<file path="src/rtl/mau_pkg.sv">
// mau_pkg: shared encodings, FSM state type and lane helpers for mem_access_unit.
// The optional misaligned-access trap is enabled with the MISALIGN_TRAP_EN macro
// (see mem_access_unit.sv); nothing in this package depends on it.
package mau_pkg;

   localparam logic [1:0] SZ_BYTE = 2'b00;
   localparam logic [1:0] SZ_HALF = 2'b01;
   localparam logic [1:0] SZ_WORD = 2'b10;   // 2'b11 is also treated as a word

   typedef enum logic {
      IDLE   = 1'b0,
      RMW_WR = 1'b1
   } mau_state_t;

   // Replace the addressed byte/half lane of 'word' with the low bits of 'data'.
   // Word sizes (including 2'b11) replace the whole word.
   function automatic logic [31:0] merge_lanes(
      input logic [31:0] word,
      input logic [31:0] data,
      input logic [1:0]  size,
      input logic [1:0]  lane
   );
      logic [31:0] res;
      res = word;
      case (size)
         SZ_BYTE: res[{lane, 3'b000} +: 8]        = data[7:0];
         SZ_HALF: res[{lane[1], 4'b0000} +: 16]   = data[15:0];
         default: res                              = data;
      endcase
      return res;
   endfunction

   // True when the size/low-address combination is not naturally aligned.
   function automatic logic is_misaligned(
      input logic [1:0] size,
      input logic [1:0] adr_lo
   );
      logic bad;
      bad = 1'b0;
      if (size == SZ_HALF)
         bad = adr_lo[0];
      else if (size[1])
         bad = (adr_lo != 2'b00);
      return bad;
   endfunction

endpackage

</file>
<file path="src/rtl/mem_access_unit_load_align.sv">
// mau_load_align: combinational load lane select with sign/zero extension.
// Word sizes pass the memory word through unchanged.
module mau_load_align
   import mau_pkg::*;
(
   input  logic [31:0] word,
   input  logic [1:0]  size,
   input  logic [1:0]  lane,
   input  logic        sext,
   output logic [31:0] data
);

   logic [7:0]  byte_lane [4];
   logic [7:0]  byte_sel;
   logic [15:0] half_sel;

   // Split the word into its four little-endian byte lanes.
   genvar gi;
   generate
      for (gi = 0; gi < 4; gi++) begin : g_lane
         assign byte_lane[gi] = word[8*gi +: 8];
      end
   endgenerate

   assign byte_sel = byte_lane[lane];
   assign half_sel = lane[1] ? word[31:16] : word[15:0];

   // Extend the selected lane to 32 bits according to sext.
   always_comb begin
      data = word;
      case (size)
         SZ_BYTE: data = {{24{sext & byte_sel[7]}}, byte_sel};
         SZ_HALF: data = {{16{sext & half_sel[15]}}, half_sel};
         default: data = word;
      endcase
   end

endmodule

</file>
<file path="src/rtl/mem_access_unit.sv">
// mem_access_unit: converts CPU byte/half/word loads and stores into aligned
// word accesses on a data memory without byte enables. Sub-word stores run as
// a read-modify-write: one stalled read cycle, then a write cycle from wbuf.
// Optional feature: define MISALIGN_TRAP_EN to flag misaligned accesses on
// 'misalign' and suppress them; otherwise offending low address bits are ignored.
module mem_access_unit
   import mau_pkg::*;
#(
   parameter int AW = 32,
   parameter int DW = 32
)(
   input  logic          clk,
   input  logic          rst_n,
   input  logic [AW-1:0] adr,
   input  logic [DW-1:0] d_in,
   input  logic          mrd,
   input  logic          mwr,
   input  logic [1:0]    size,
   input  logic          sext,
   output logic [DW-1:0] d_out,
   output logic          stall,
   output logic          misalign,
   output logic [AW-1:0] mem_adr,
   output logic [DW-1:0] mem_d_in,
   output logic          mem_mrd,
   output logic          mem_mwr,
   input  logic [DW-1:0] mem_d_out
);

   mau_state_t    state_reg, state_next;
   logic [DW-1:0] wbuf_reg,  wbuf_next;
   logic [AW-1:0] adr_reg,   adr_next;    // word address of the store in flight

   logic [AW-1:0] word_adr;
   logic [1:0]    lane;
   logic          misalign_det;
   logic          misalign_c;
   logic          load_en;
   logic          stall_c;
   logic          mem_mrd_c;
   logic          mem_mwr_c;
   logic [DW-1:0] load_data;

   assign word_adr = {adr[AW-1:2], 2'b00};

`ifdef MISALIGN_TRAP_EN
   assign misalign_det = is_misaligned(size, adr[1:0]);
   assign lane         = adr[1:0];
`else
   assign misalign_det = 1'b0;
   // Ignore low bits that an aligned access of this size cannot use.
   assign lane = (size == SZ_BYTE) ? adr[1:0] :
                 (size == SZ_HALF) ? {adr[1], 1'b0} : 2'b00;
`endif

   mau_load_align u_load_align (
      .word (mem_d_out),
      .size (size),
      .lane (lane),
      .sext (sext),
      .data (load_data)
   );

   // State, write buffer and held store address; reset aborts any pending write.
   always_ff @(posedge clk or negedge rst_n) begin
      if (!rst_n) begin
         state_reg <= IDLE;
         wbuf_reg  <= '0;
         adr_reg   <= '0;
      end else begin
         state_reg <= state_next;
         wbuf_reg  <= wbuf_next;
         adr_reg   <= adr_next;
      end
   end

   // Next-state logic and memory strobe muxing; stores take priority over loads.
   always_comb begin
      state_next = state_reg;
      wbuf_next  = wbuf_reg;
      adr_next   = adr_reg;
      stall_c    = 1'b0;
      mem_mrd_c  = 1'b0;
      mem_mwr_c  = 1'b0;
      misalign_c = 1'b0;
      load_en    = 1'b0;
      mem_adr    = word_adr;
      mem_d_in   = d_in;
      case (state_reg)
         IDLE: begin
            if (mwr) begin
               if (misalign_det) begin
                  misalign_c = 1'b1;
               end else if (size[1]) begin
                  mem_mwr_c = 1'b1;
               end else begin
                  // Read phase of the read-modify-write: merge into wbuf now.
                  stall_c    = 1'b1;
                  mem_mrd_c  = 1'b1;
                  wbuf_next  = merge_lanes(mem_d_out, d_in, size, lane);
                  adr_next   = word_adr;
                  state_next = RMW_WR;
               end
            end else if (mrd) begin
               if (misalign_det) begin
                  misalign_c = 1'b1;
               end else begin
                  mem_mrd_c = 1'b1;
                  load_en   = 1'b1;
               end
            end
         end
         RMW_WR: begin
            // Write phase; the CPU still presents the same store, so inputs are ignored.
            mem_mwr_c  = 1'b1;
            mem_d_in   = wbuf_reg;
            mem_adr    = adr_reg;
            state_next = IDLE;
         end
         default: state_next = IDLE;
      endcase
   end

   // All control outputs are forced low while reset is held.
   assign stall    = stall_c    & rst_n;
   assign mem_mrd  = mem_mrd_c  & rst_n;
   assign mem_mwr  = mem_mwr_c  & rst_n;
   assign misalign = misalign_c & rst_n;
   assign d_out    = (load_en & rst_n) ? load_data : '0;

endmodule
</file>
<file path="config.mk">
export PLATFORM = asap7
export DESIGN_NAME = mem_access_unit
export DESIGN_NICKNAME = d
export VERILOG_FILES = /design/src/rtl/mau_pkg.sv /design/src/rtl/mem_access_unit_load_align.sv /design/src/rtl/mem_access_unit.sv
export SDC_FILE = /design/constraint.sdc
export NUM_CORES = 1
export LEC_CHECK = 0
export BUFFER_PORTS_ARGS = -buffer_cell BUFx2_ASAP7_75t_R
export CAP_MARGIN = 25
export CORE_ASPECT_RATIO = 2
export CORE_MARGIN = 1
export CORE_UTILIZATION = 50
export CORNER = BC
export CTS_BUF_LIST = BUFx4_ASAP7_75t_R BUFx8_ASAP7_75t_R BUFx16f_ASAP7_75t_R
export CTS_CLUSTER_SIZE = 16
export DETAILED_ROUTE_END_ITERATION = 7
export PLACE_DENSITY = 0.89
export SKIP_LAST_GASP = 1
export SYNTH_ARGS = -nofsm -noshare
export SYNTH_HDL_FRONTEND = slang
export SYNTH_SLANG_ARGS = --single-unit
</file>
<file path="constraint.sdc">
# times in ps, capacitances in fF
create_clock -name clk -period 190 [get_ports clk]
set_input_delay 19 -clock clk [delete_from_list [all_inputs] [get_ports clk]]
set_output_delay 19 -clock clk [all_outputs]
set_load 2 [all_outputs]
</file>
<file path="asap7_excerpts/config.mk">
# Excerpt of asap7/config.mk
# The design's config.mk overrides what is set with ?=.
export DONT_USE_CELLS          = *x1p*_ASAP7* *xp*_ASAP7*
export DONT_USE_CELLS          += SDF* ICG*
export IO_PLACER_H             ?= M4
export IO_PLACER_V             ?= M5
export PLACE_DENSITY ?= 0.60
export MIN_ROUTING_LAYER       ?= M2
export MIN_CLK_ROUTING_LAYER   ?= M4
export MAX_ROUTING_LAYER       ?= M7
</file>
<file path="asap7_excerpts/tech.lef">
# Excerpt of asap7/lef/asap7_tech_1x_201209.lef
LAYER M1
  TYPE ROUTING ;
  DIRECTION VERTICAL ;
  PITCH 0.036 ;
  WIDTH 0.018 ;
END M1
LAYER M2
  TYPE ROUTING ;
  DIRECTION HORIZONTAL ;
  WIDTH 0.018 ;
  PITCH 0.045 0.036 ;
END M2
LAYER M3
  TYPE ROUTING ;
  DIRECTION VERTICAL ;
  PITCH 0.036 ;
  WIDTH 0.018 ;
END M3
LAYER M4
  TYPE ROUTING ;
  DIRECTION HORIZONTAL ;
  PITCH 0.048 ;
  WIDTH 0.024 ;
END M4
LAYER M5
  TYPE ROUTING ;
  DIRECTION VERTICAL ;
  PITCH 0.048 ;
  WIDTH 0.024 ;
END M5
LAYER M6
  TYPE ROUTING ;
  DIRECTION HORIZONTAL ;
  PITCH 0.064 ;
  WIDTH 0.032 ;
END M6
LAYER M7
  TYPE ROUTING ;
  DIRECTION VERTICAL ;
  PITCH 0.064 ;
  WIDTH 0.032 ;
  TYPE ROUTING ;
  DIRECTION VERTICAL ;
END M7
# Excerpt of asap7/lef/asap7sc7p5t_28_R_1x_220121a.lef
SITE asap7sc7p5t
  CLASS CORE ;
  SIZE 0.054 BY 0.270 ;
END asap7sc7p5t
</file>
<file path="asap7_excerpts/setRC.tcl">
# Excerpt of asap7/setRC.tcl
# Resistance in kohm and capacitance in fF, per um of wire. Final timing uses extracted values instead.
set_layer_rc -layer M2 -resistance 4.62311E-02 -capacitance 1.84542E-01
set_layer_rc -layer M3 -resistance 3.63251E-02 -capacitance 1.53955E-01
set_layer_rc -layer M4 -resistance 2.03083E-02 -capacitance 1.89434E-01
set_layer_rc -layer M5 -resistance 1.93005E-02 -capacitance 1.71593E-01
set_layer_rc -layer M6 -resistance 1.18619E-02 -capacitance 1.76146E-01
set_layer_rc -layer M7 -resistance 1.25311E-02 -capacitance 1.47030E-01
set_wire_rc -signal -resistance 3.23151E-02 -capacitance 1.73323E-01
set_wire_rc -clock -resistance 5.13971E-02 -capacitance 1.44549E-01
</file>
<file path="asap7_excerpts/cells.lib">
/* Excerpt of the cell library that the flow read, with its values unchanged. Cells: for some kinds
   of gate, the type with the most instances after synthesis of run 1. Some cells of the worst setup
   path after synthesis of run 1 are included. Some of that path's arcs have their delay table, in
   full. Units and nominal conditions, the same in each file, are given once. Other cells,
   attributes and tables are omitted. */
/* asap7/lib/NLDM/asap7sc7p5t_AO_RVT_FF_nldm_211120.lib.gz */
library (asap7sc7p5t_AO_RVT_FF_nldm_211120) {
  delay_model : table_lookup;
  capacitive_load_unit (1,ff);
  leakage_power_unit : "1pW";
  time_unit : "1ps";
  voltage_unit : "1V";
  input_threshold_pct_fall : 50;
  input_threshold_pct_rise : 50;
  nom_temperature : 0;
  nom_voltage : 0.77;
  output_threshold_pct_fall : 50;
  output_threshold_pct_rise : 50;
  slew_lower_threshold_pct_fall : 10;
  slew_lower_threshold_pct_rise : 10;
  slew_upper_threshold_pct_fall : 90;
  slew_upper_threshold_pct_rise : 90;
  operating_conditions (PVT_0P77V_0C) {
    process : 1;
    temperature : 0;
    voltage : 0.77;
  }
  cell (AO21x1_ASAP7_75t_R) {
    area : 0.08748;
    leakage_power () {
      value : 82.0151;
    }
    pin (Y) {
      direction : output;
      function : "(A1 * A2) + (B)";
    }
    pin (A1) {
      direction : input;
      capacitance : 0.620008;
      rise_capacitance : 0.620008;
      fall_capacitance : 0.611597;
    }
    pin (A2) {
      direction : input;
      capacitance : 0.634173;
      rise_capacitance : 0.634173;
      fall_capacitance : 0.634001;
    }
    pin (B) {
      direction : input;
      capacitance : 0.634463;
      rise_capacitance : 0.626818;
      fall_capacitance : 0.634463;
    }
  }
}
/* asap7/lib/NLDM/asap7sc7p5t_SIMPLE_RVT_FF_nldm_211120.lib.gz */
library (asap7sc7p5t_SIMPLE_RVT_FF_nldm_250407) {
  lu_table_template (delay_template_7x7) {
    variable_1 : input_net_transition;
    variable_2 : total_output_net_capacitance;
  }
  cell (AND4x1_ASAP7_75t_R) {
    area : 0.10206;
    pin (Y) {
      direction : output;
      function : "(A * B * C * D)";
      timing () {
        related_pin : "A";
        timing_sense : positive_unate;
        timing_type : combinational;
        cell_rise (delay_template_7x7) {
          index_1 ("5, 10, 20, 40, 80, 160, 320");
          index_2 ("0.72, 1.44, 2.88, 5.76, 11.52, 23.04, 46.08");
          values ( \
            "19.0343, 21.9196, 26.763, 35.1599, 50.6907, 81.0058, 141.408", \
            "20.1919, 23.0759, 27.9072, 36.3079, 51.8426, 82.1656, 142.56", \
            "22.7831, 25.654, 30.4707, 38.8797, 54.4157, 84.7502, 145.151", \
            "26.5672, 29.4923, 34.4487, 42.9974, 58.6001, 88.9564, 149.341", \
            "32.1184, 34.9977, 39.8546, 48.3928, 64.3509, 94.8272, 155.25", \
            "40.0788, 43.1041, 48.04, 56.4887, 72.2056, 102.867, 163.706", \
            "51.695, 55.0358, 60.1976, 68.893, 84.6204, 115.229, 175.99" \
          );
        }
      }
    }
    pin (A) {
      direction : input;
      capacitance : 0.65759;
      rise_capacitance : 0.656388;
      fall_capacitance : 0.65759;
    }
    pin (B) {
      direction : input;
      capacitance : 0.613859;
      rise_capacitance : 0.613859;
      fall_capacitance : 0.603316;
    }
    pin (C) {
      direction : input;
      capacitance : 0.612111;
      rise_capacitance : 0.612111;
      fall_capacitance : 0.600632;
    }
    pin (D) {
      direction : input;
      capacitance : 0.630056;
      rise_capacitance : 0.630056;
      fall_capacitance : 0.617848;
    }
  }
  cell (NOR2x1_ASAP7_75t_R) {
    area : 0.08748;
    cell_leakage_power : 45.8729;
    leakage_power () {
      value : 45.8729;
    }
    pin (Y) {
      direction : output;
      function : "(!A * !B)";
    }
    pin (A) {
      direction : input;
      capacitance : 1.08944;
      rise_capacitance : 1.05275;
      fall_capacitance : 1.08944;
    }
    pin (B) {
      direction : input;
      capacitance : 1.10419;
      rise_capacitance : 1.10419;
      fall_capacitance : 1.10223;
    }
  }
}
/* asap7/lib/NLDM/asap7sc7p5t_SEQ_RVT_FF_nldm_220123.lib */
library (asap7sc7p5t_SEQ_RVT_FF_nldm_220123) {
  lu_table_template (delay_template_7x7) {
    variable_1 : input_net_transition;
    variable_2 : total_output_net_capacitance;
  }
  cell (DFFASRHQNx1_ASAP7_75t_R) {
    area : 0.37908;
    leakage_power () {
      value : 190.671;
    }
    pin (QN) {
      direction : output;
      function : "IQN";
      timing () {
        related_pin : "CLK";
        timing_sense : non_unate;
        timing_type : rising_edge;
        cell_rise (delay_template_7x7) {
          index_1 ("5, 10, 20, 40, 80, 160, 320");
          index_2 ("0.72, 1.44, 2.88, 5.76, 11.52, 23.04, 46.08");
          values ( \
            "36.9439, 40.4758, 46.3054, 55.9834, 72.4464, 103.23, 163.707", \
            "38.459, 42.001, 47.8334, 57.5094, 74.0094, 104.727, 165.441", \
            "41.1668, 44.7092, 50.5411, 60.2201, 76.7139, 107.432, 168.159", \
            "45.1073, 48.6359, 54.4694, 64.1477, 80.6348, 111.372, 172.001", \
            "50.24, 53.786, 59.6159, 69.2883, 85.7843, 116.456, 177.253", \
            "56.9003, 60.432, 66.263, 75.9417, 92.3965, 123.158, 183.723", \
            "64.9872, 68.507, 74.3301, 83.9773, 100.474, 131.281, 191.669" \
          );
        }
      }
    }
    pin (CLK) {
      direction : input;
      capacitance : 0.503152;
      rise_capacitance : 0.503152;
      fall_capacitance : 0.502958;
    }
    pin (D) {
      direction : input;
      capacitance : 0.623429;
      rise_capacitance : 0.623429;
      fall_capacitance : 0.620511;
    }
    pin (RESETN) {
      direction : input;
      capacitance : 0.802909;
      rise_capacitance : 0.802909;
      fall_capacitance : 0.800303;
    }
    pin (SETN) {
      direction : input;
      capacitance : 1.16446;
      rise_capacitance : 1.16211;
      fall_capacitance : 1.16446;
    }
    ff (IQN,IQNN) {
      clear : "!SETN";
      clocked_on : "CLK";
      next_state : "!D";
      preset : "!RESETN";
    }
  }
}
</file>
# Word level (Yosys, flattened, before mapping)
# Index checks and enable logic that the tools add are counted.
[op_classes] addsub=2 n_lt_le_gt_ge=1 eq_ne=1 n_shift=4 n_mux=25 bitwise_logic=9 n_reduce_logical=2
[op_table] cell="one-hot mux 32 bit (2 select lines)" count=2
[op_table] cell="two-way mux 32 bit" count=3
[op_table] cell="bitwise mux 32 bit" count=2
[op_table] cell="variable shift 16 x 7 -> 32 bit, first input constant" count=1
[op_table] cell="variable shift 8 x 7 -> 32 bit, first input constant" count=1
[op_table] cell="indexed part select 16 x 7 -> 32 bit" count=1
[op_table] cell="indexed part select 8 x 7 -> 32 bit" count=1
[op_table] cell="binary-select mux 8 bit (select 2 bit)" count=1
[op_table] cell="two-way mux 16 bit" count=1
[op_table] cell="two-way mux 8 bit" count=2
[op_table] cell="negation 5 -> 7 bit" count=2
[op_table] cell="two-way mux 1 bit" count=10
[op_table] cell="AND 1 bit" count=6
[op_table] cell="two-way mux 2 bit" count=2
[op_table] cell="one-hot mux 1 bit (2 select lines)" count=2
[op_table] cell=">= comparator 3 bit, second input constant" count=1
[op_table] cell="inverter 2 -> 3 bit" count=1
[op_table] cell="AND reduction 3 bit" count=1
[op_table] cell="== test 2 x 1 -> 1 bit, second input constant" count=1
[op_table] cell="logical NOT 2 bit" count=1
[op_table] cell="inverter 1 bit" count=2
[totals] register_bits=63 inputBits=103 out_inout_bits=100

# Longest topological paths before layout
# Gate-level depths: netlist of run 1.
[logic_depth] depth_word=10 depth_mapped=7 mapped_depth_nobuf=5

# By module
# A second synthesis of run 1 with hierarchy kept.
[unflattened] hier_cells=545 area_unflattened_um2=69.561
[by_module_without_submodules] module="mem_access_unit" instances=1 cells_per_inst=463 area_each_um2=60.040
[by_module_without_submodules] module="mau_load_align" instances=1 cells_per_inst=82 area_each_um2=9.521

# Worst setup path before layout of run 1
# No wires, ideal clock.
[synth_path] kind="register to output" startpoint="register state_reg" endpoint="output d_out[20]" arrival_time_ps=169.0 t_required_ps=171.0 slack_ps=2.0 stages_incl_launch_ff=6 path_buffers=2 cell_sequence="DFFASRHQNx1 > BUFx3 > AND4x1 > AND5x1 > BUFx3 > OR3x1"
[synth_via] elab_chain_cells=3
[synth_rtl] element="start: declaration" line_no="mem_access_unit.sv:30" source="mau_state_t state_reg, state_next;"
[synth_rtl] element="start signal: assignment" line_no="mem_access_unit.sv:71" source="state_reg <= state_next;"
[synth_rtl] element="two-way mux 1 bit" line_no="mem_access_unit.sv:89" source="case (state_reg)"
[synth_rtl] element="AND 1 bit" line_no="mem_access_unit.sv:129" source="assign d_out = (load_en & rst_n) ? load_data : '0;"
[synth_rtl] element="two-way mux 32 bit" line_no="mem_access_unit.sv:129"
[synth_rtl] element="end: declaration" line_no="mem_access_unit.sv:20" source="output logic [DW-1:0] d_out,"
# Every way passes these cells.

# Final worst setup path of run 1
[layout_path] startpoint="register state_reg" endpoint="output d_out[21]"
# The elaborated chain is that of the path after synthesis.

# Cells and area after synthesis of run 1, for the excerpt's cell types
[synth_cells_by_type] cell="AO21x1" count=119 total_area_um2=10.410
[synth_cells_by_type] cell="NOR2x1" count=81 total_area_um2=7.086
[synth_cells_by_type] cell="DFFASRHQNx1" count=63 total_area_um2=23.882
[synth_cells_by_type] cell="AND4x1" count=2 total_area_um2=0.204
[synth_cells_by_type] cell="types not in the excerpt (22)" count=269 total_area_um2=25.734
[synth_cells_by_type] cell="all cells" count=534 total_area_um2=67.316

# Worst setup path after synthesis of run 1, arc by arc
# No wires, ideal clock.
[synth_launch] kind="register to output" launch_clk_at_ps=0.0
[synth_arcs] cell="DFFASRHQNx1" arc="CLK to QN" edge_in_out="rise to rise" in_slew_ps=0.0 load_cap_fF=0.69 cell_delay_ps=35.3 out_arrival_ps=35.3
[synth_arcs] cell="BUFx3" arc="A to Y" edge_in_out="rise to rise" in_slew_ps=13.3 load_cap_fF=4.28 cell_delay_ps=17.1 out_arrival_ps=52.4
[synth_arcs] cell="AND4x1" arc="A to Y" edge_in_out="rise to rise" in_slew_ps=11.9 load_cap_fF=4.89 cell_delay_ps=34.2 out_arrival_ps=86.6
[synth_arcs] cell="AND5x1" arc="D to Y" edge_in_out="rise to rise" in_slew_ps=34.3 load_cap_fF=4.33 cell_delay_ps=42.6 out_arrival_ps=129.2
[synth_arcs] cell="BUFx3" arc="A to Y" edge_in_out="rise to rise" in_slew_ps=33.1 load_cap_fF=6.01 cell_delay_ps=23.0 out_arrival_ps=152.2
[synth_arcs] cell="OR3x1" arc="B to Y" edge_in_out="rise to rise" in_slew_ps=15.7 load_cap_fF=2.00 cell_delay_ps=16.8 out_arrival_ps=169.0
[synth_capture] arrival_time_ps=169.0 t_required_ps=171.0 slack_ps=2.0

==> impl_metrics.toml, run 1 <==
[yosys]
synth_cells = 534
ys.flop_type = "DFFASRHQNx1"
yosys-top-cells-count = "119 x AO21x1, 81 x NOR2x1, 63 x DFFASRHQNx1"
syn_area_um2 = 67.3
synth_area_per_cell_um2 = 0.126
yosysMostFrequentCell = "AO21x1"
ys_seq_area_share_pct = 35.5
synth.largest_area_cell = "DFFASRHQNx1"
synth-seq-cells = 63
ys_warn_count = 1
synthDistinctLibCells = 26
async_flop_share_pct = 100
netlist.area_leader.share_pct = 35.5
synth_area_leaders = "DFFASRHQNx1 35%, AO21x1 15%, NOR2x1 11%, OA21x2 7.7%, AND3x1 4.8%"

[placed_design]
dp_hpwl_um = 1590
pre_cts_ws_ps = 1.46
dpl.cell_count = 902
port_buffers = 199
gp_congestion = 0.705
place_area_um2 = 87.8

[drt]
antenna_left = 0
wire_per_inst_um = 2.40
drcViolationCount = 0
drt-vias-per-instance = 7.14
wl_um = 2490
vias = 7393
first_pass_iters = 4
drt_iter0_markers = 241
wl_m2_um = 572
wl_m4_um = 345
wl_m3_um = 1280

[timing]
layout_setup_ws_ps = -43.0
timing.slew.headroom_pct = 69.9
rsz0062_at_grt = "yes"
worst_pin_slew_ps = 96.2
max_freq_mhz = 4290
setup_violations = 154
fin_crit_ps = 233
slew_viol_final = 0
skew_ps = 2.64
hold_viol_final = 0
finalCritPeriodShare_pct = 123

[cells_and_area]
diodes = 0
largest_reg_flops = 32
n_fill_cell = 485
area_growth_pct = 64.5
nets = 1013
final_util_pct = 83.8
drive_above_1_share_pct = 57.3
finalNonFillerCells = 1035
final_area_um2 = 111

[floorplanning]
start_util_pct = 51.0
floorplan.rows = 60
core_um2 = 132
die_height_um = 18.4
dieArea_um2 = 188
io_pins = 203
die_w_um = 10.2

[critical_path]
arrival_ps = 214
cp.required_ps = 171
path_max_fanout = 8
critPathKind = "flop to primary output"
reg2regPathDepth = 10
crit_path_end_kind = "primary output"
crit_path_start_kind = "flop"

[clock_network]
cts_num_sinks = 63
clk_pin_slew_ps = 16
cts_tree = "built"
htreeDepth = 3
ctsLongestPathBuffers = 2
worst_skew_pair.late_latency_ps = 46
cts-root-buf = "BUFx4"
numCtsBuffers = 9

[power_and_ir_drop]
power_density_mw_per_mm2 = 15900
p_leak_uw = 0.0723
peakVddDrop_v = 0.00511

[run_status]
status = "complete, but fails checks"
violations = "setup timing"

[grt]
grt_pass1_wl_um = 3450
overflow = 0
grt_pass1_vias = 6874
grt_start_max_net_pins = 67
grt.total_usage_pct = 14.6

[job]
cap_violations = 0

[worst_hold_path]
hp-class = "input port to flop"
holdPathStages = 3
==> critical path, stage by stage, from the launching register on <==
cell,delay (ps)
DFFASRHQNx1,44
AND4x1,29
AND4x1,24
OA21x2,23
BUFx6f,17
OR3x1,14
BUFx3,13
==> metal layers <==
layer | global-route usage, % | up-vias | share of wire, %
M4 | 5.07 | 217 | 14
M7 | 0 | - | 0
M3 | 31.6 | 869 | 51
M6 | 0 | 0 | 0
M5 | 10.2 | 0 | 12
M2 | 24.4 | 3711 | 23
M1 | - | 2596 | -
==> layout make-up <==
| class | instances | area (um2) | share of cell area (%) |
|---|---|---|---|
| multi-input combinational | 403 | 42.6 | 38.4 |
| timing repair buffer | 350 | 35.4 | 32.0 |
| sequential | 63 | 23.9 | 21.6 |
| tap | 120 | 3.50 | 3.16 |
| tie | 66 | 2.89 | 2.61 |
| clock buffer | 12 | 1.30 | 1.17 |
| inverter | 17 | 0.933 | 0.843 |
| clock inverter | 4 | 0.248 | 0.224 |
==> stage by stage <==
stage | hold slack (ps) | power [uW] | TNS (ps)
global placement | 34.8 | 1170 | 0
CTS | 0.245 | 1630 | -2273
finish | 3.22 | 1760 | -3839
floorplan | 2.10 | 997 | 0
global route | 1.25 | 1800 | -4746
detailed placement | 35.0 | 1180 | 0
==> repair_timing <==
action,CTS,global route
gates cloned,16,15
hold endpoints to repair,78,5
setup endpoints to repair,97,135
hold buffers,61,5
setup buffers,7,13
pin swaps,12,13
resized for setup,151,129
==> where the power goes <==
group	internal, uW	switching [uW]
sequential	531	102
clock	168	183
combinational	438	335
total	1140	620
==> path summary, 6_finish.rpt <==
kind | slack, ps | end | start
min in group asynchronous | 6 | wbuf_reg[5]$_DFFE_PN0P_ | rst_n
worst max register to register | -24 | wbuf_reg[21]$_DFFE_PN0P_ | state_reg$_DFF_PN0_
worst min-delay path | 3 | wbuf_reg[21]$_DFFE_PN0P_ | mem_d_out[21]
worst min register to register | 50 | wbuf_reg[13]$_DFFE_PN0P_ | wbuf_reg[13]$_DFFE_PN0P_
worst max-delay path | -43 | d_out[21] | state_reg$_DFF_PN0_
max in group asynchronous | 153 | adr_reg[14]$_DFFE_PN0P_ | rst_n
==> cells by family (layout without fill, tap and decap cells) <==
logic type             Yosys count  count (layout)  synth area share (%)
AOI/OAI and AO/OA              213             213                  32.4
and+or+nand+nor                190             190                  25.0
other                            2              66                 0.130
buffers and inverters           66             383                  7.06
DFF                             63              63                  35.5
==> placed cells by master, fill, tap and decap left out, types with 16 or more instances in the layout <==
master and n:
BUFx2 182, AO21x1 119, BUFx3 106, DFFASRHQNx1 63
TIEHIx1 63, OA21x2 51, NOR2x2 44, NOR2x1 38
AND3x1 37, BUFx12f 33, BUFx6f 23, OR3x1 18
AO32x1 16
(Power assumes the default switching activity.)
==> run 2: changes to the inputs <==
REMOVE_ABC_BUFFERS = 1   (was unset)
==> run 2 against run 1 <==
  * The flow finishes with violations (hold timing, setup timing)
  * Setup slack worse by 11 ps
  * Flip-flop and latch count stayed put
  * Cell count is 4.3% higher
  * Count of clock-buffer cells in the layout is 3 higher
  * Register-to-register slack worse by 7 ps
  * Utilization is 6.2 points higher
  * Critical path depth stayed put
  * Die area stayed put
  * First-iteration DRC count is 4.6% lower
  * Via count is 10% higher
  * Non-clock buffer count is 46 higher
  * Total power is 27% higher
==> impl_metrics.toml, run 2 (same netlist as run 1, synthesis figures left out) <==
[run_status]
status = "complete, but fails checks"
violations = "hold timing, setup timing"

[drt]
wl_um = 2970
wire_per_inst_um = 2.75
first_pass_iters = 4
drcViolationCount = 0
vias = 8138
drt_iter0_markers = 230
drt-vias-per-instance = 7.54
antenna_left = 0

[timing]
finalCritPeriodShare_pct = 129
max_freq_mhz = 4090
setup_violations = 159
skew_ps = 3.50
slew_viol_final = 0
layout_setup_ws_ps = -54.5
worst_pin_slew_ps = 136
hold_ws_ps = -0.0289
tns_ps = -5604
fin_crit_ps = 244
hold_viol_final = 1
timing.slew.headroom_pct = 57.5
rsz0062_at_grt = "yes"

[cells_and_area]
layout_common_cells = "224 x BUFx2, 119 x AO21x1, 95 x BUFx3"
diodes = 0
largest_reg_flops = 32
nets = 1059
drive_above_1_share_pct = 61.3
final_area_um2 = 119
area_growth_pct = 76.8
final_util_pct = 90.1
final_common_cell = "BUFx2"

[worst_hold_path]
hp-class = "input port to flop"

[clock_network]
cts-root-buf = "BUFx4"
numCtsBuffers = 9
worst_skew_pair.late_latency_ps = 56
clk_pin_slew_ps = 9
cts_num_sinks = 63
ctsLongestPathBuffers = 2
cts_tree = "built"
htreeDepth = 3

[critical_path]
critPathMostFrequentCell = "AND4x1"
cp.required_ps = 171
critical_path.max_stage_delay_ps = 44
crit_path_start_kind = "flop"
critPathKind = "flop to primary output"
path_max_fanout = 9
critPathSlowestCell = "DFFASRHQNx1"
arrival_ps = 225
cp_cell_sequence = "AND4x1 -> AND4x1 -> OA21x2 -> BUFx6f -> AO21x1 -> BUFx2"
crit_path_end_kind = "primary output"
path_buf_inv = 2
cp_top_family = "simple AND/OR/NAND/NOR gates"

[grt]
grt.total_usage_pct = 15.7
grt_util_m2_pct = 26.8
grt_pass1_wl_um = 3690
grt_pass1_vias = 7231
overflow = 0
use_m3_pct = 37.3
top_usage_layer = "M3"
grtUsagem4_pct = 4.05
grt_start_max_net_pins = 67

[floorplanning]
io_pins = 203
die_height_um = 18.4
die_w_um = 10.2
core_um2 = 132
floorplan.rows = 60
start_util_pct = 51.0
dieArea_um2 = 188

[placed_design]
dp_hpwl_um = 1560
port_buffers = 199
place_area_um2 = 88.3
gp_congestion = 0.632

[power_and_ir_drop]
power_density_mw_per_mm2 = 18800
p_leak_uw = 0.0793
finalPower_uw = 2240
peakVddDrop_v = 0.00846

[job]
cap_violations = 0
run 2: changes by cell type in the layout (fill, tap and decap cells not counted), sizes merged:
cell  before  now
INV       21   17
BUF      362  411
run 2: power breakdown:
part | leakage [uW] | total [uW] | switching, uW | internal (uW)
clock network | 0.00337 | 737 | 231 | 506
logic | 0.0685 | 849 | 369 | 481
registers | 0.00744 | 650 | 115 | 535
run 2: what timing repair did:
action                                  CTS  global route
endpoints found under the setup margin   97           159
hold endpoints to repair                122             1
pin swaps                                12             9
setup buffers                            16            18
hold buffers                             95             1
cloned                                   16            18
gates resized for setup                 175           124
run 2: final cells by class:
| type | instances | area (um2) |
|---|---|---|
| Inverter | 17 | 0.889 |
| Timing Repair Buffer | 396 | 40.7 |
| Tie cell | 66 | 2.89 |
| Clock buffer | 15 | 3.50 |
| Multi-Input combinational cell | 403 | 43.7 |
| Tap cell | 120 | 3.50 |
| Sequential cell | 63 | 23.9 |
| Fill cell | 380 | 13.1 |
run 2: path summary, 6_finish.rpt:
path / startpoint / to / slack [ps] / depth (start not counted)
setup / recovery: state_reg$_DFF_PN0_ / d_out[8] / -54 / 6
hold / removal: d_in[6] / wbuf_reg[6]$_DFFE_PN0P_ / -0.03 / 3
setup reg to reg: state_reg$_DFF_PN0_ / adr_reg[19]$_DFFE_PN0P_ / -31 / 11
hold reg to reg: wbuf_reg[22]$_DFFE_PN0P_ / wbuf_reg[22]$_DFFE_PN0P_ / 51 / 2
max in group asynchronous: rst_n / adr_reg[8]$_DFFE_PN0P_ / 138 / 4
min in group asynchronous: rst_n / wbuf_reg[14]$_DFFE_PN0P_ / 0.08 / 4
run 2: layer usage:
metal	routed length [um]	share of wire [%]	vias up
M2	690	23	4096
M6	1	0.034	0
M4	392	13	292
M1	-	-	2687
M3	1610	54	1061
M7	0	0	-
M5	274	9.2	2
run 2: worst register-to-register path, delay by kind of cell, from the launching register on:
kind,cells,stage delay (ps)
buffers and inverters,8,113
AO/OA/AOI/OAI,1,18
AND/OR/NAND/NOR,2,39
flip-flops,1,44
run 2: per-stage QoR:
step / cells / setup slack, ps / hold WS, ps
2_1_floorplan: 549 / -516 / 2.10
3_3_place_gp: 903 / 1.52 / 34.8
3_5_place_dp: 903 / 0.0764 / 35.2
4_1_cts: 1045 / -49.1 / 0.265
5_1_grt: 1080 / -56.5 / -0.716
6_report: 1080 / -54.5 / -0.0289
==> run 3: changes to the inputs <==
ABC_AREA = 1   (was unset)
PLACE_DENSITY = 0.88   (was 0.89)
==> run 3 against run 2 <==
  * The flow finishes with violations (setup timing)
  * Register-to-register slack gained 19 ps
  * Via count shrank 7.2%
  * Sequential power shrank 5.8%
  * Critical path type unchanged
==> impl_metrics.toml, run 3 <==
[critical_path]
critPathSlowestCell = "DFFASRHQNx1"
path_max_fanout = 39
r2r_slack_ps = -12
r2r-start = "state_reg$_DFF_PN0_"
r2r-end = "adr_reg[4]$_DFFE_PN0P_"
cp_top_family = "buffers and inverters"
critPathKind = "flop to primary output"
cp_cell_sequence = "BUFx3 -> BUFx12f -> NOR2x1 -> AO21x1 -> BUFx2"
arrival_ps = 201
critical_path.max_stage_delay_ps = 47
reg2regPathDepth = 11
startpoint = "state_reg$_DFF_PN0_"
crit_path_end_kind = "primary output"
cp.required_ps = 171
path_buf_inv = 3
crit_path_start_kind = "flop"

[drt]
drcViolationCount = 0
drt_iter0_markers = 180
wl_um = 2380
first_pass_iters = 4
vias = 7553
wire_per_inst_um = 2.15
antenna_left = 0
drt-vias-per-instance = 6.83

[yosys]
netlist.area_leader.share_pct = 33.5
ys.flop_type = "DFFASRHQNx1"
syn_area_um2 = 71.3
yosys-top-cells-count = "104 x NOR2x1, 97 x AO21x1, 63 x DFFASRHQNx1"
synth_area_per_cell_um2 = 0.128
synth_cells = 558
ys_seq_area_share_pct = 33.5
ys_warn_count = 1
synth-seq-cells = 63
synth.largest_area_cell = "DFFASRHQNx1"
synthDistinctLibCells = 24
yosysMostFrequentCell = "NOR2x1"
synth_area_leaders = "DFFASRHQNx1 34%, NOR2x1 13%, AO21x1 12%, AOI22x1 9.0%, AOI21x1 8.2%"
async_flop_share_pct = 100

[placed_design]
dp_hpwl_um = 1510
pre_cts_ws_ps = -1.79
gp_congestion = 0.579
port_buffers = 199

[clock_network]
worst_skew_pair.late_latency_ps = 47
numCtsBuffers = 9
htreeDepth = 3
ctsLongestPathBuffers = 2
cts_num_sinks = 63
cts_tree = "built"
cts-root-buf = "BUFx4"
clk_pin_slew_ps = 17

[cells_and_area]
nets = 1080
area_growth_pct = 55.9
diodes = 0
largest_reg_flops = 32
final_util_pct = 79.3
final_common_cell = "BUFx2"
layout_common_cells = "272 x BUFx2, 97 x AO21x1, 95 x NOR2x1"
drive_above_1_share_pct = 48.0

[timing]
max_freq_mhz = 4540
skew_ps = 3.00
setup_violations = 146
fin_crit_ps = 220
hold_viol_final = 0
rsz0062_at_grt = "yes"
layout_setup_ws_ps = -30.3
hold_ws_ps = 1.37
finalCritPeriodShare_pct = 116
slew_viol_final = 0
worst_pin_slew_ps = 157
timing.slew.headroom_pct = 51.1

[power_and_ir_drop]
p_leak_uw = 0.0638
peakVddDrop_v = 0.00676
power_density_mw_per_mm2 = 15300
finalPower_uw = 1700

[run_status]
status = "complete, but fails checks"
violations = "setup timing"

[grt]
grt_pass1_wl_um = 3460
grt_start_max_net_pins = 59
overflow = 0
grt.total_usage_pct = 13.5
grt_pass1_vias = 6941

[worst_hold_path]
hp-class = "input port to flop"
min_to = "wbuf_reg[3]$_DFFE_PN0P_"
holdPathStages = 4
min_from = "mem_d_out[3]"

[floorplanning]
io_pins = 203
floorplan.rows = 62
dieArea_um2 = 197
die_height_um = 18.9
core_um2 = 140
start_util_pct = 50.9
die_w_um = 10.4

[job]
cap_violations = 0
==> run 3: cell types whose count changed in the layout (fill, tap and decap cells not counted), moves of 15 or more <==
| cell | before | now |
|---|---|---|
| NAND2x1 | 19 | 57 |
| AO222x2 | 15 | 0 |
| NOR2x1 | 10 | 95 |
| OA21x2 | 51 | 27 |
| AO21x1 | 119 | 97 |
| BUFx12f | 35 | 17 |
| OR3x1 | 18 | 0 |
| BUFx2 | 224 | 272 |
| NOR2x2 | 72 | 11 |
| AOI21x1 | 1 | 50 |
| BUFx3 | 95 | 73 |
| AOI22x1 | 0 | 44 |
| AO32x1 | 16 | 0 |
| AND3x1 | 37 | 2 |
==> run 3: worst max-delay path by stage <==
stage                               end  slack [ps]  cells past startpoint
2_1_floorplan  wbuf_reg[24]$_DFFE_PN0P_        -574                      6
3_3_place_gp                   d_out[4]           2                      9
3_5_place_dp                  d_out[29]          -2                     10
4_1_cts                        d_out[9]         -23                      7
5_1_grt                       d_out[13]         -35                      7
6_report                   mem_d_in[10]         -30                      5
==> run 3: per-layer routing <==
metal	part of all wire, %	wire, um	global-route usage, %	vias to the layer above
M2	29	701	28.5	3960
M4	15	352	5.24	109
M5	3.9	93	3.48	0
M7	0	0	0	-
M1	-	-	-	2677
M6	0	0	0	0
M3	52	1230	28.7	807
==> run 3: tightest hold or removal path: cells and delay by family <==
family | cells | cell delay (ps)
AO/OA/AOI/OAI | 2 | 22
buffers and inverters | 2 | 19
==> run 3: report_power, final <==
group | switching [uW] | internal, uW | leakage (uW) | total, uW
logic | 356 | 370 | 0.0551 | 726
registers | 81.5 | 531 | 0.00744 | 612
clock network | 200 | 163 | 0.00119 | 363
==> run 3: through the flow <==
| step | instance area [um2] | setup TNS [ps] | std cells |
|---|---|---|---|
| floorplan | 70.6 | -56007 | 576 |
| global placement | 94.7 | 0 | 953 |
| detailed placement | 94.7 | -10.6 | 953 |
| CTS | 106 | -1712 | 1084 |
| global route | 111 | -3220 | 1106 |
| finish | 111 | -2640 | 1106 |
==> run 3: final cells by class <==
type | count | area (um2)
Fill cell | 576 | 29.0
Tie cell | 66 | 2.89
Timing Repair Buffer | 390 | 34.6
Multi-Input combinational cell | 422 | 43.3
Sequential cell | 63 | 23.9
Tap cell | 124 | 3.62
Clock inverter | 5 | 0.394
Clock buffer | 11 | 1.20
Inverter | 25 | 1.21
==> run 3: cells by family after synthesis <==
| group | synth area share (%) |
|---|---|
| AO/OA/AOI/OAI | 36.8 |
| buffers and inverters | 6.46 |
| flip-flops | 33.5 |
| other | 0.123 |
| AND/OR/NAND/NOR | 23.1 |
==> run 3: repair_timing <==
item	in CTS	in global routing
hold buffers	108	2
resized for setup	60	50
hold endpoints to repair	67	2
endpoints found under the setup margin	96	128
pin swaps	0	6
setup buffers	4	14
gates cloned	3	10
